`config.mk`:
```
export PLATFORM = ihp-sg13g2
export DESIGN_NAME = fp16_stream_accumulator
export DESIGN_NICKNAME = d
export VERILOG_FILES = /design/src/rtl/fp16_stream_accumulator.sv
export SDC_FILE = /design/constraint.sdc
export NUM_CORES = 1
export LEC_CHECK = 0
export BUFFER_PORTS_ARGS = -buffer_cell sg13g2_buf_2
export CORE_MARGIN = 24
export CORE_UTILIZATION = 59
export DETAILED_ROUTE_END_ITERATION = 8
export GPL_TIMING_DRIVEN = 1
export PLACE_DENSITY = 0.76
export SETUP_SLACK_MARGIN = 0.02
export SLEW_MARGIN = 20
export SYNTH_ARGS = -nofsm -noshare
export SYNTH_HDL_FRONTEND = slang
export SYNTH_SLANG_ARGS = --single-unit
```
`constraint.sdc`:
```
create_clock -name clk -period 6.8 [get_ports clk]
set_clock_uncertainty 0.05 [all_clocks]
set_input_delay 0 -clock clk [delete_from_list [all_inputs] [get_ports clk]]
set_output_delay 0 -clock clk [all_outputs]
set_load 0.05 [all_outputs]
```
`src/rtl/fp16_stream_accumulator.sv`:
```
// fp16_stream_accumulator: sums in_last-delimited binary16 vectors from a valid/ready stream into one binary16 result
// Ports: clk/rst_n (async active-low reset); in_valid/in_ready/in_data/in_last element stream;
//        out_valid/out_ready/out_data/out_count result stream (count saturates at 2^CNT_W-1).
//        float16_adder: combinational binary16 adder, RNE, i_a + i_b -> o_sum.
module float16_adder (
  input  logic [15:0] i_a,
  input  logic [15:0] i_b,
  output logic [15:0] o_sum
);
  logic        w_a_nan, w_b_nan, w_a_inf, w_b_inf, w_swap, w_sub, w_rnd;
  logic [15:0] w_x, w_y;
  logic [4:0]  w_ex, w_ey, w_d, w_dc, w_lz, w_sh;
  logic [13:0] w_mx, w_my, w_yal, w_m;
  logic [29:0] w_ysh;
  logic [14:0] w_s, w_r;
  logic [5:0]  w_e;
  always_comb begin
    w_a_nan = (&i_a[14:10]) & (|i_a[9:0]);
    w_b_nan = (&i_b[14:10]) & (|i_b[9:0]);
    w_a_inf = (&i_a[14:10]) & ~(|i_a[9:0]);
    w_b_inf = (&i_b[14:10]) & ~(|i_b[9:0]);
    // x is the larger magnitude, so the result takes its sign and exponent
    w_swap = i_b[14:0] > i_a[14:0];
    w_x = w_swap ? i_b : i_a;
    w_y = w_swap ? i_a : i_b;
    w_ex = (w_x[14:10] == 5'd0) ? 5'd1 : w_x[14:10];
    w_ey = (w_y[14:10] == 5'd0) ? 5'd1 : w_y[14:10];
    // mantissas carry three extra low bits: guard, round, sticky
    w_mx = {|w_x[14:10], w_x[9:0], 3'b000};
    w_my = {|w_y[14:10], w_y[9:0], 3'b000};
    w_d = w_ex - w_ey;
    w_dc = (w_d > 5'd16) ? 5'd16 : w_d;
    w_ysh = {w_my, 16'd0} >> w_dc;
    w_yal = {w_ysh[29:17], w_ysh[16] | (|w_ysh[15:0])};
    w_sub = w_x[15] ^ w_y[15];
    w_s = w_sub ? {1'b0, w_mx} - {1'b0, w_yal} : {1'b0, w_mx} + {1'b0, w_yal};
    w_lz = 5'd14;
    for (int k = 0; k < 14; k++) if (w_s[k]) w_lz = 5'(13 - k);
    // left shift is limited so the exponent never drops below 1 (subnormal results)
    w_sh = (w_lz < w_ex - 5'd1) ? w_lz : w_ex - 5'd1;
    w_m = w_s[14] ? {w_s[14:2], |w_s[1:0]} : w_s[13:0] << w_sh;
    w_e = w_s[14] ? {1'b0, w_ex} + 6'd1 : {1'b0, w_ex - w_sh};
    w_rnd = w_m[2] & ((|w_m[1:0]) | w_m[3]);
    // a mantissa carry from rounding ripples into the exponent field naturally
    w_r = {w_m[13] ? w_e[4:0] : 5'd0, w_m[12:3]} + 15'(w_rnd);
    o_sum = (w_a_nan | w_b_nan | (w_a_inf & w_b_inf & w_sub)) ? 16'h7E00 :
            w_a_inf ? i_a :
            w_b_inf ? i_b :
            (w_s == 15'd0) ? {w_x[15] & ~w_sub, 15'd0} :
            (w_e >= 6'd31) ? {w_x[15], 15'h7C00} :
            {w_x[15], w_r};
  end
endmodule

module fp16_stream_accumulator #(
  parameter int CNT_W = 8
) (
  input  logic             clk,
  input  logic             rst_n,
  input  logic             in_valid,
  output logic             in_ready,
  input  logic [15:0]      in_data,
  input  logic             in_last,
  output logic             out_valid,
  input  logic             out_ready,
  output logic [15:0]      out_data,
  output logic [CNT_W-1:0] out_count
);
  typedef enum logic [1:0] {IDLE, ACC, OUT} state_t;
  state_t           r_state, w_next;
  logic [15:0]      r_acc, w_sum;
  logic [CNT_W-1:0] r_cnt;
  logic             w_in_xfer;
  float16_adder u_add (.i_a(r_acc), .i_b(in_data), .o_sum(w_sum));
  assign w_in_xfer = in_valid && in_ready;
  always_ff @(posedge clk or negedge rst_n) begin
    if (!rst_n) r_state <= IDLE;
    else r_state <= w_next;
  end
  always_comb begin
    w_next = (r_state == OUT) ? (out_ready ? IDLE : OUT) :
             w_in_xfer ? (in_last ? OUT : ACC) : r_state;
  end
  always_comb begin
    in_ready = r_state != OUT;
    out_valid = r_state == OUT;
    out_data = r_acc;
    out_count = r_cnt;
  end
  // the first element bypasses the adder so -0 and single-element vectors stay bit-exact
  always_ff @(posedge clk or negedge rst_n) begin
    if (!rst_n) begin
      r_acc <= 16'h0000;
      r_cnt <= '0;
    end else if (w_in_xfer) begin
      r_acc <= (r_state == IDLE) ? in_data : w_sum;
      r_cnt <= (r_state == IDLE) ? CNT_W'(1) : (&r_cnt) ? r_cnt : r_cnt + CNT_W'(1);
    end
  end
endmodule

```
Yosys cells after proc, flatten, opt, wreduce, memory -nomap -nowiden --
Cells that the tools add are included.
Storage, ports and cells: word-level logic and storage cells 91, register bits after elaboration 26, memories 0, memory bits (writable) 0, output and inout port bits 26, bits in latches 0, bits in read-only memories 0, input bits 21
Operators by class: shift-type cells 2, order comparisons 4, bitwise gates (word level) 16, eq/ne operators 4, $mul 0, multiplexer cells 36, $add $sub $neg 8, reduce and logical (&&, ||, !) cells 18, div/mod/pow operators 0
Operator list (count):
- 16-bit 2-to-1 mux | 7
- 4-bit 2-to-1 mux | 8
- 15-bit 2-to-1 mux | 2
- 30-bit by 5-bit >> shifter with 30-bit output | 1
- 5-bit 2-to-1 mux | 5
- 10-bit OR reduction | 2
- 8-bit 2-to-1 mux | 2
- 16-bit OR reduction | 1
- 14-bit by 14-bit adder with 15-bit output | 1
- 15-bit by 1-bit adder with 15-bit output | 1
- 15-bit > comparator | 1
- 15-bit logical NOT | 1
- 14-bit by 14-bit subtractor with 15-bit output | 1
- 14-bit 2-to-1 mux | 1
- 14-bit by 5-bit << shifter with 14-bit output | 1
- 2-bit 2-to-1 mux | 6
- 3-bit 2-to-1 mux | 4
- 5-bit logical NOT | 2
- 5-bit AND reduction | 2
- 5-bit OR reduction | 2
- 5-bit subtractor | 2
- 8-bit by 1-bit adder with 8-bit output, second input constant | 1
- 1-bit AND | 8
- 8-bit AND reduction | 1
- other kinds (17) | 25

Logic depth before layout (Yosys ltp) --
Gate-level depths: netlist of the first run.
depth after elaboration 40, gate-level depth with buffers 46, gate-level depth less buffers 30

By module --
Synthesis of the first run repeated with hierarchy kept, for this count alone.
Unflattened totals: cell total of the unflattened synthesis 1365, area total of the unflattened synthesis 15078.5 µm²
Modules (own cells, without submodules):
- float16_adder | sequential area each 0.0 µm², instances 1, cells each 1211, area an instance 12640.0 µm²
- fp16_stream_accumulator | sequential area each 1273.7 µm², instances 1, cells each 154, area an instance 2438.5 µm²

Worst setup path after synthesis of the first run --
OpenSTA, ideal clock, no wires.
kind register -> register, start point reg r_acc[7], in the netlist out_data[7], end point reg r_acc[14], in the netlist out_data[14], path buffers 12, stages on the path, launching flop included 43, data required time 6.623 ns, library setup time 0.127 ns, arrival time 5.510 ns, period minus slack after synthesis 5.687 ns, setup slack 1.113 ns, cell sequence dfrbpq_1 > buf_4 > nand2b_1 > nand2_1 > a221oi_1 > and4_1 > a221oi_1 > buf_8 > a221oi_1 > buf_4 > nand2b_1 > buf_8 > a221oi_1 > buf_4 > nand3b_1 > and4_1 > buf_4 > a22oi_1 > [7 not listed] > or3_1 > a221oi_1 > buf_2 > nand2b_2 > o21ai_1 > a21o_2 > buf_8 > a221oi_1 > a221oi_1 > and3_2 > o21ai_1 > o21ai_1 > nand4_1 > buf_4 > nor4_2 > nand4_1 > xnor2_1 > o21ai_1
Between the ends: longest elaborated chain between the ends 40, elaborated cells between the ends (all ways) 65, classes of those cells add/sub (7); order compare (4); eq/ne (1); shift (2); mux (30); bitwise (11); reduce/logical (10)
Ends and longest elaborated chain:
- start, declared | line 71 | logic [15:0] r_acc, w_sum;
- start signal, assigned | line 96 | r_acc <= (r_state == IDLE) ? in_data : w_sum;
- 15-bit > comparator | line 23 | w_swap = i_b[14:0] > i_a[14:0];
- 16-bit 2-to-1 mux, on equally long branches | line 24, 25
- 5-bit logical NOT, on equally long branches | line 26, 27
- 5-bit 2-to-1 mux, on equally long branches | line 26, 27
- 5-bit subtractor | line 31 | w_d = w_ex - w_ey;
- 5-bit > comparator | line 32 | w_dc = (w_d > 5'd16) ? 5'd16 : w_d;
- 5-bit 2-to-1 mux | line 32
- 30-bit by 5-bit >> shifter with 30-bit output | line 33 | w_ysh = {w_my, 16'd0} >> w_dc;
- [24 not listed]
- 1-bit AND | line 43 | w_rnd = w_m[2] & ((|w_m[1:0]) | w_m[3]);
- 15-bit by 1-bit adder with 15-bit output | line 45 | w_r = {w_m[13] ? w_e[4:0] : 5'd0, w_m[12:3]} + 15'(w_rnd);
- 15-bit 2-to-1 mux | line 50 | (w_e >= 6'd31) ? {w_x[15], 15'h7C00} :
- 16-bit 2-to-1 mux | line 49 | (w_s == 15'd0) ? {w_x[15] & ~w_sub, 15'd0} :
- 16-bit 2-to-1 mux | line 48 | w_b_inf ? i_b :
- 16-bit 2-to-1 mux | line 47 | w_a_inf ? i_a :
- 16-bit 2-to-1 mux | line 46 | o_sum = (w_a_nan | w_b_nan | (w_a_inf & w_b_inf & w_sub)) ? 16'h7E00 :
- 16-bit 2-to-1 mux | line 96
Several ways; a longest one is shown, not always the timed one. The select of a mux whose other input is x is not followed. A chain may end at the register's enable or synchronous reset.

Worst setup path in the final report of the first run --
start point reg r_acc[12], in the netlist out_data[12], end point reg r_acc[14], in the netlist out_data[14]
The elaborated chain is that of the path after synthesis.

==> report_table.html, run 1 <==
<table>
<tr><th>Metric</th><th>Value</th></tr>
<tr><th colspan="2">STA</th></tr>
<tr><td>Pins over their fanout limit</td><td>0</td></tr>
<tr><td>Worst-Margin Slew</td><td>0.504 ns</td></tr>
<tr><td>Final hold violation count</td><td>0</td></tr>
<tr><td>Setup TNS</td><td>0 ns</td></tr>
<tr><td>Final count of pins violating max slew</td><td>0</td></tr>
<tr><td>Worst hold margin</td><td>roughly 0.020 ns</td></tr>
<tr><td>Post-layout minimum cycle time</td><td>6.57 ns</td></tr>
<tr><td>Final worst-path cycle share</td><td>between 90% and 100%</td></tr>
<tr><td>Maximum operating frequency</td><td>0.152 GHz</td></tr>
<tr><td>Final setup violation count</td><td>0</td></tr>
<tr><td>Post-route setup slack</td><td>around 0.23 ns</td></tr>
<tr><td>Max transition margin</td><td>79.9%</td></tr>
<tr><th colspan="2">Floorplanning</th></tr>
<tr><td>Die outline area</td><td>0.0448 mm2</td></tr>
<tr><td>Placeable Area</td><td>0.0259 mm2</td></tr>
<tr><td>Site row count</td><td>42</td></tr>
<tr><td>Die Ht</td><td>212 um</td></tr>
<tr><td>Width of the die</td><td>212 um</td></tr>
<tr><td>IO Count</td><td>47</td></tr>
<tr><td>Initial core utilization</td><td>61.0%</td></tr>
<tr><td>N_taps</td><td>0</td></tr>
<tr><th colspan="2">Global routing</th></tr>
<tr><td>Overflow left after global routing</td><td>0</td></tr>
<tr><td>Vias in the first global route</td><td>10,600</td></tr>
<tr><td>Total global-route track usage</td><td>12.9%</td></tr>
<tr><td>Pin count of the biggest net entering global routing</td><td>9</td></tr>
<tr><td>Initial antenna violation count</td><td>0</td></tr>
<tr><td>Wire length of the first global-routing pass</td><td>between 60,000 and 70,000 um</td></tr>
<tr><th colspan="2">Placement</th></tr>
<tr><td>Pre-CTS WS</td><td>-0.0885 ns</td></tr>
<tr><td>HPWL after detailed placement</td><td>approximately 37,000 um</td></tr>
<tr><td>Number of placed cells counting well taps</td><td>1,446</td></tr>
<tr><td>Port Buffer Count</td><td>46</td></tr>
<tr><td>Final weighted congestion in routability-driven placement</td><td>approximately 0.59</td></tr>
<tr><th colspan="2">Drt</th></tr>
<tr><td>Detailed-routed wire length on Metal4</td><td>6140 um</td></tr>
<tr><td>Detailed-route wire length per cell</td><td>30.4 um</td></tr>
<tr><td>DRC violation count after routing</td><td>0</td></tr>
<tr><td>Metal3 wire len</td><td>just over 20,000 um</td></tr>
<tr><td>Average vias per placed instance</td><td>7.92</td></tr>
<tr><td>Total iterations of the first detailed-routing run</td><td>5</td></tr>
<tr><td>Vias</td><td>12,000</td></tr>
<tr><td>Post-DRT Antenna Nets</td><td>0</td></tr>
<tr><td>Wire length on Metal2</td><td>19,300 um</td></tr>
<tr><td>Final wirelength</td><td>46,100 um</td></tr>
<tr><td>Detailed Route Iter0 Violations</td><td>between 1,000 and 1,500</td></tr>
<tr><th colspan="2">Synth</th></tr>
<tr><td>Post-synthesis mux area share</td><td>4.28%</td></tr>
<tr><td>Nets in the synthesized netlist</td><td>about 1,500</td></tr>
<tr><td>Top FF cell, synth</td><td>dfrbpq_1</td></tr>
<tr><td>Xor-xnor portion of the synthesized cell area</td><td>3.40%</td></tr>
<tr><td>Cell Area, Synth</td><td>0.0158 mm2</td></tr>
<tr><td>Part of the Yosys area used for sequential elements</td><td>8.06%</td></tr>
<tr><td>Post-synthesis simple-gate area fraction</td><td>40.2%</td></tr>
<tr><td>Cell accounting for the most synthesized area</td><td>o21ai_1</td></tr>
<tr><td>Synth top area share</td><td>8.73%</td></tr>
<tr><td>Yosys reg bits</td><td>26</td></tr>
<tr><td>Synth top area cells</td><td>o21ai_1, a221oi_1, dfrbpq_1</td></tr>
<tr><td>Count of unique library cells instantiated by Yosys</td><td>between 40 and 50</td></tr>
<tr><td>Mapped Cells</td><td>between 1,000 and 1,500</td></tr>
<tr><td>Area fraction in compound gates after synthesis</td><td>30.6%</td></tr>
<tr><td>Combinational family with the most area after synthesis</td><td>simple AND/OR/NAND/NOR gates</td></tr>
<tr><td>Avg Inst Size Synth</td><td>11.0 um2</td></tr>
<tr><td>Count of warnings emitted by yosys</td><td>1</td></tr>
<tr><th colspan="2">Final layout</th></tr>
<tr><td>Area delta synth-&gt;final</td><td>2.75%</td></tr>
<tr><td>Diodes inserted</td><td>0</td></tr>
<tr><td>Fill cell total of the finished layout</td><td>1,498</td></tr>
<tr><td>Final layout net count</td><td>1,538</td></tr>
<tr><td>Layout cell share with drive strength beyond 1</td><td>under 10%</td></tr>
<tr><td>Final cell count without fillers</td><td>1,517</td></tr>
<tr><th colspan="2">Setup path</th></tr>
<tr><td>Arrival @ worst endpoint</td><td>6.54 ns</td></tr>
<tr><td>Cell at the slowest stage of the critical path</td><td>a221oi_1</td></tr>
<tr><td>Req. time, crit path</td><td>6.77 ns</td></tr>
<tr><td>Launching point of the worst reg2reg path</td><td>out_data[12]</td></tr>
<tr><td>Length in cells of the worst reg-to-reg path</td><td>38</td></tr>
<tr><td>Cell repeated most along the worst path</td><td>a221oi_1</td></tr>
<tr><td>Crit start category</td><td>flop</td></tr>
<tr><td>Beginning of the critical path</td><td>out_data[12]</td></tr>
<tr><td>FF-to-FF End</td><td>out_data[14]</td></tr>
<tr><td>Kind of end point of the critical path</td><td>flop</td></tr>
<tr><td>CP max stage delay</td><td>0.34 ns</td></tr>
<tr><td>Maximum fanout along the worst path</td><td>8</td></tr>
<tr><td>Capture point of the critical path</td><td>out_data[14]</td></tr>
<tr><td>Worst R2R Setup Slack</td><td>about 0.23 ns</td></tr>
<tr><td>Critical path type</td><td>flop to flop</td></tr>
<tr><th colspan="2">Min path</th></tr>
<tr><td>Min-delay worst type</td><td>input port to async pin</td></tr>
<tr><th colspan="2">Clocking</th></tr>
<tr><td>Register clock-pin slew on the reported worst setup and hold paths</td><td>0.03 ns</td></tr>
<tr><td>Number of buffers created by CTS</td><td>5</td></tr>
<tr><td>Skew-Pair Late Insertion Delay</td><td>roughly 0.15 ns</td></tr>
<tr><td>CTS Root Buffer Type</td><td>buf_8</td></tr>
<tr><td>TritonCTS clock tree</td><td>built</td></tr>
<tr><td>Clk buf depth</td><td>2</td></tr>
<tr><td>Number of clock sinks</td><td>26</td></tr>
<tr><td>Number of H-tree levels</td><td>2</td></tr>
<tr><th colspan="2">Job</th></tr>
<tr><td>Count of maximum capacitance violations</td><td>0</td></tr>
<tr><th colspan="2">Status</th></tr>
<tr><td>Result of the run</td><td>complete, no violations</td></tr>
</table>
worst max-delay path, delay by kind of cell (launching register included):
family          cells  cell delay, ns
simple gates        9            1.39
flops               1            0.23
compound gates     17            3.09
buf+inv            10            1.35
xor+xnor            2            0.36
logic make-up (layout without fill, tap and decap cells):
logic type / count (synthesis) / count (layout)
muxes: 34 / 34
buffers and inverters: 224 / 303
AOI/OAI and AO/OA: 445 / 445
xor gates and xnor gates: 37 / 37
and+or+nand+nor: 672 / 672
DFF: 26 / 26
state kept, by name, summed over array words and instances, names as in the netlist:
register,count
out_data,16
out_count,8
r_state,2
layout make-up:
class	instances	area, um2	area share [%]
clock buffer	5	118	0.727
multi-input combinational	1188	12500	77.1
inverter	44	245	1.51
timing repair buffer	252	2060	12.7
sequential	26	1280	7.87
clock inverter	2	10.9	0.0671
cells in the final DEF (no fill, tap or decap), types with 11 or more instances in the layout:
| cell | synthesis | layout |
|---|---|---|
| and4_1 | 21 | 20 |
| and2_1 | 48 | 47 |
| nand2b_1 | 27 | 26 |
| inv_1 | 42 | 43 |
| a21oi_2 | 6 | 11 |
| o21ai_1 | 152 | 152 |
| nand3b_1 | 22 | 22 |
| a21oi_1 | 103 | 98 |
| nor4_1 | 23 | 20 |
| dfrbpq_1 | 26 | 24 |
| buf_1 | 88 | 163 |
| nor2b_1 | 20 | 20 |
| or3_1 | 17 | 16 |
| nand4_1 | 41 | 41 |
| a221oi_1 | 92 | 92 |
| and3_1 | 32 | 31 |
| or2_1 | 23 | 21 |
| nor3_1 | 61 | 59 |
| nor2_1 | 122 | 118 |
| mux2_1 | 31 | 30 |
| or4_1 | 16 | 16 |
| a21o_1 | 47 | 45 |
| a22oi_1 | 43 | 43 |
| xnor2_1 | 27 | 27 |
| nand2_1 | 116 | 113 |
| buf_2 | 42 | 78 |
| nand3_1 | 65 | 65 |
per-stage QoR:
step                      instance area [um2]  utilization, %
after floorplan                         15800               -
after global placement                  15400            59.4
after detailed placement                15400            59.4
after CTS                               15600            60.3
after global routing                    16200            62.6
final                                   16200            62.6
repair_timing:
item / 4_1_cts / 5_1_grt
setup buffers: 7 / 54
hold buffers: 3 / 0
hold endpoints to repair: 2 / 0
resized for setup: 1 / 45
endpoints found under the setup margin: 10 / 15
pin swaps: 7 / 37
routing by layer:
| layer | GRT usage (%) | share of wire [%] |
|---|---|---|
| Metal2 | 31.2 | 42 |
| Metal3 | 20.4 | 44 |
| Metal4 | 1.21 | 13 |
| Metal5 | 0 | 1.1 |
synth_stat cells, types with 22 or more instances:
library cell and instances:
a22oi_1 43, a21o_1 47, nor3_1 61, mux2_1 31
nand2b_1 27, buf_2 42, and3_1 32, buf_1 88
xnor2_1 27, nand3_1 65, a221oi_1 92, a21oi_1 103
or2_1 23, and2_1 48, nand3b_1 22, nor4_1 23
dfrbpq_1 26, buf_4 37, nand4_1 41, nand2_1 116
o21ai_1 152, nor2_1 122, inv_1 42
worst min-delay path by stage:
stage | slack, ns | end | from | depth (start not counted)
3_3_place_gp | 0.1 | r_state[0] | in_last | 2
6_report | 0.02 | out_count[4] | rst_n | 1
2_1_floorplan | 0.02 | r_state[0] | in_last | 1
4_1_cts | 0.006 | out_count[4] | rst_n | 1
3_5_place_dp | 0.10 | r_state[0] | in_last | 2
5_1_grt | 0.008 | out_count[4] | rst_n | 1
Power of run 1 is not shown: default switching activity piles up to over one toggle a cycle in this logic, so the estimate is an artifact.
==> run 2: changes to the inputs <==
--- a/config.mk
+++ b/config.mk
@@ -8,6 +8,7 @@
 export BUFFER_PORTS_ARGS = -buffer_cell sg13g2_buf_2
 export CORE_MARGIN = 24
 export CORE_UTILIZATION = 59
+export CTS_BUF_LIST = sg13g2_buf_16
 export DETAILED_ROUTE_END_ITERATION = 8
 export GPL_TIMING_DRIVEN = 1
 export PLACE_DENSITY = 0.76
==> run 2 against run 1 <==
Worst setup slack better by 0.025 ns; via count up 0.82%; highest routed layer unchanged; design area up 0.80%; die area unchanged; clock-buffer cell count unchanged.
==> report_table.html, run 2 (synthesis gave the netlist of run 1 again) <==
<table>
<tr><th>Metric</th><th>Value</th></tr>
<tr><th colspan="2">Drt</th></tr>
<tr><td>Average vias per placed instance</td><td>7.97 (+0.62%)</td></tr>
<tr><td>Total iterations of the first detailed-routing run</td><td>5 (unchanged)</td></tr>
<tr><td>Detailed-route wire length per cell</td><td>30.6 um (+0.58%)</td></tr>
<tr><td>Vias</td><td>12,100 (+0.82%)</td></tr>
<tr><td>Final wirelength</td><td>46,500 um (+0.77%)</td></tr>
<tr><td>Post-DRT Antenna Nets</td><td>0 (unchanged)</td></tr>
<tr><td>DRC violation count after routing</td><td>0 (unchanged)</td></tr>
<tr><td>Detailed Route Iter0 Violations</td><td>1,349 (-0.30%)</td></tr>
<tr><th colspan="2">STA</th></tr>
<tr><td>Final hold violation count</td><td>0 (unchanged)</td></tr>
<tr><td>Max transition margin</td><td>78.9% (-0.94 points)</td></tr>
<tr><td>Maximum operating frequency</td><td>0.153 GHz (+0.39%)</td></tr>
<tr><td>Final count of pins violating max slew</td><td>0 (unchanged)</td></tr>
<tr><td>Worst-Margin Slew</td><td>0.528 ns (+0.0235 ns)</td></tr>
<tr><td>Final setup violation count</td><td>0 (unchanged)</td></tr>
<tr><td>Post-layout minimum cycle time</td><td>6.55 ns (-0.0252 ns)</td></tr>
<tr><td>Pins over their fanout limit</td><td>0 (unchanged)</td></tr>
<tr><td>Final worst-path cycle share</td><td>96.3% (-0.37 points)</td></tr>
<tr><th colspan="2">Setup path</th></tr>
<tr><td>FF-to-FF End</td><td>out_data[14]</td></tr>
<tr><td>Maximum fanout along the worst path</td><td>8 (unchanged)</td></tr>
<tr><td>Critical path type</td><td>flop to flop</td></tr>
<tr><td>CP max stage delay</td><td>0.29 ns (-0.05 ns)</td></tr>
<tr><td>Kind of end point of the critical path</td><td>flop</td></tr>
<tr><td>Arrival @ worst endpoint</td><td>6.51 ns (-0.03 ns)</td></tr>
<tr><td>Worst R2R Setup Slack</td><td>0.25 ns (+0.03 ns)</td></tr>
<tr><td>Cell at the slowest stage of the critical path</td><td>a221oi_1</td></tr>
<tr><td>Beginning of the critical path</td><td>out_data[4]</td></tr>
<tr><td>Req. time, crit path</td><td>6.76 ns (about the same)</td></tr>
<tr><td>Capture point of the critical path</td><td>out_data[14]</td></tr>
<tr><td>Cell repeated most along the worst path</td><td>a221oi_1</td></tr>
<tr><td>Launching point of the worst reg2reg path</td><td>out_data[4]</td></tr>
<tr><td>Crit start category</td><td>flop</td></tr>
<tr><td>Length in cells of the worst reg-to-reg path</td><td>37 (-2.6%)</td></tr>
<tr><th colspan="2">Final layout</th></tr>
<tr><td>Layout cell share with drive strength beyond 1</td><td>9.87% (+0.046 points)</td></tr>
<tr><td>Fill cell total of the finished layout</td><td>1,482 (-1.1%)</td></tr>
<tr><td>Area delta synth-&gt;final</td><td>3.57%</td></tr>
<tr><td>Diodes inserted</td><td>0 (unchanged)</td></tr>
<tr><td>Post-route cell area</td><td>0.0164 mm2 (+0.80%)</td></tr>
<tr><td>Most common library cell in the layout ignoring fill and taps</td><td>buf_1</td></tr>
<tr><td>Number of flip-flops under the largest register name</td><td>16 (unchanged)</td></tr>
<tr><td>Commonest non-fill, non-tap cells in the layout</td><td>buf_1, o21ai_1, nor2_1, nand2_1, a21oi_1</td></tr>
<tr><td>Final layout net count</td><td>1,541 (+0.20%)</td></tr>
<tr><th colspan="2">Floorplanning</th></tr>
<tr><td>N_taps</td><td>0 (unchanged)</td></tr>
<tr><td>Die outline area</td><td>0.0448 mm2 (unchanged)</td></tr>
<tr><td>Site row count</td><td>42 (unchanged)</td></tr>
<tr><td>Placeable Area</td><td>0.0259 mm2 (unchanged)</td></tr>
<tr><td>Width of the die</td><td>212 um (unchanged)</td></tr>
<tr><td>Die Ht</td><td>212 um (unchanged)</td></tr>
<tr><td>Initial core utilization</td><td>61.0% (unchanged)</td></tr>
<tr><td>IO Count</td><td>47 (unchanged)</td></tr>
<tr><th colspan="2">Min path</th></tr>
<tr><td>Min-delay worst type</td><td>input port to async pin</td></tr>
<tr><th colspan="2">Global routing</th></tr>
<tr><td>Overflow left after global routing</td><td>0 (unchanged)</td></tr>
<tr><td>Initial antenna violation count</td><td>0 (unchanged)</td></tr>
<tr><td>Pin count of the biggest net entering global routing</td><td>9 (unchanged)</td></tr>
<tr><td>Vias in the first global route</td><td>10,600 (+0.43%)</td></tr>
<tr><td>Wire length of the first global-routing pass</td><td>70,000 um (+0.56%)</td></tr>
<tr><td>Total global-route track usage</td><td>13.0% (+0.086 points)</td></tr>
<tr><th colspan="2">Clocking</th></tr>
<tr><td>CTS Root Buffer Type</td><td>buf_16</td></tr>
<tr><td>Number of clock sinks</td><td>26 (unchanged)</td></tr>
<tr><td>Register clock-pin slew on the reported worst setup and hold paths</td><td>0.02 ns (about the same)</td></tr>
<tr><td>TritonCTS clock tree</td><td>built</td></tr>
<tr><td>Skew-Pair Late Insertion Delay</td><td>0.14 ns (about the same)</td></tr>
<tr><td>Number of buffers created by CTS</td><td>5 (unchanged)</td></tr>
<tr><td>Number of H-tree levels</td><td>2 (unchanged)</td></tr>
<tr><td>Clk buf depth</td><td>2 (unchanged)</td></tr>
<tr><th colspan="2">Placement</th></tr>
<tr><td>Port Buffer Count</td><td>46 (unchanged)</td></tr>
<tr><td>HPWL after detailed placement</td><td>37,100 um (unchanged)</td></tr>
<tr><td>Cell area reported after detailed placement</td><td>0.0154 mm2 (unchanged)</td></tr>
<tr><td>Final weighted congestion in routability-driven placement</td><td>0.591 (unchanged)</td></tr>
<tr><th colspan="2">Status</th></tr>
<tr><td>Result of the run</td><td>complete, no violations</td></tr>
<tr><th colspan="2">Job</th></tr>
<tr><td>Count of maximum capacitance violations</td><td>0 (unchanged)</td></tr>
</table>
## run 2: cell types whose count changed in the layout (fill, tap and decap cells not counted), sizes merged
cell,delta
buf,+3
## run 2: repair_timing
| item | 4_1_cts | 5_1_grt |
|---|---|---|
| endpoints found under the hold margin | 2 | 0 |
| pin swaps | 9 | 33 |
| endpoints found under the setup margin | 10 | 15 |
| setup buffers | 13 | 51 |
| gates resized for setup | 1 | 43 |
| hold buffers | 3 | 0 |
## run 2: critical path, delay by kind of cell, from the launching register on
kind,cells,cell delay [ns]
mux,1,0.21
xor+xnor,1,0.13
flops,1,0.25
compound gates,15,2.61
buf+inv,9,1.34
simple gates,11,1.84
## run 2: metrics by stage
step	instances	setup slack (ns)	util, %	hold slack (ns)	TNS [ns]
after floorplan	1438	1.11	-	0.0219	0
after detailed placement	1446	-0.0885	59.4	0.101	-0.449
after CTS	1469	0.0296	61.0	0.0128	0
final	1520	0.253	63.1	0.0284	0
after global routing	1520	-0.139	63.1	0.0170	-1.43
after global placement	1446	0.0882	59.4	0.0989	0
## run 2: area by class of cell
cell class / instances / area (um2) / area share, %
clock buffers: 5 / 227 / 1.39
clock inverters: 2 / 10.9 / 0.0665
inverters: 44 / 245 / 1.50
multi-input cells: 1188 / 12500 / 76.4
flip-flops and latches: 26 / 1280 / 7.81
repair buffers: 255 / 2100 / 12.8
## run 2: worst min path at each step
| stage | from | endpoint | slack, ns |
|---|---|---|---|
| after global routing | rst_n | out_count[4] | 0.02 |
| final | rst_n | out_count[4] | 0.03 |
| after global placement | in_last | r_state[0] | 0.1 |
| after CTS | rst_n | out_count[4] | 0.01 |
| after floorplan | in_last | r_state[0] | 0.02 |
| after detailed placement | in_last | r_state[0] | 0.10 |
## run 2: routing by layer
layer / share of wire [%] / wire [um] / up-vias / GRT usage (%)
Metal1: - / - / 5436 / -
Metal4: 14 / 6370 / 58 / 1.31
Metal2: 42 / 19400 / 5551 / 31.4
Metal5: 0.78 / 363 / - / 0
Metal3: 44 / 20300 / 1066 / 20.5
Power of run 2 is left out for the same reason.
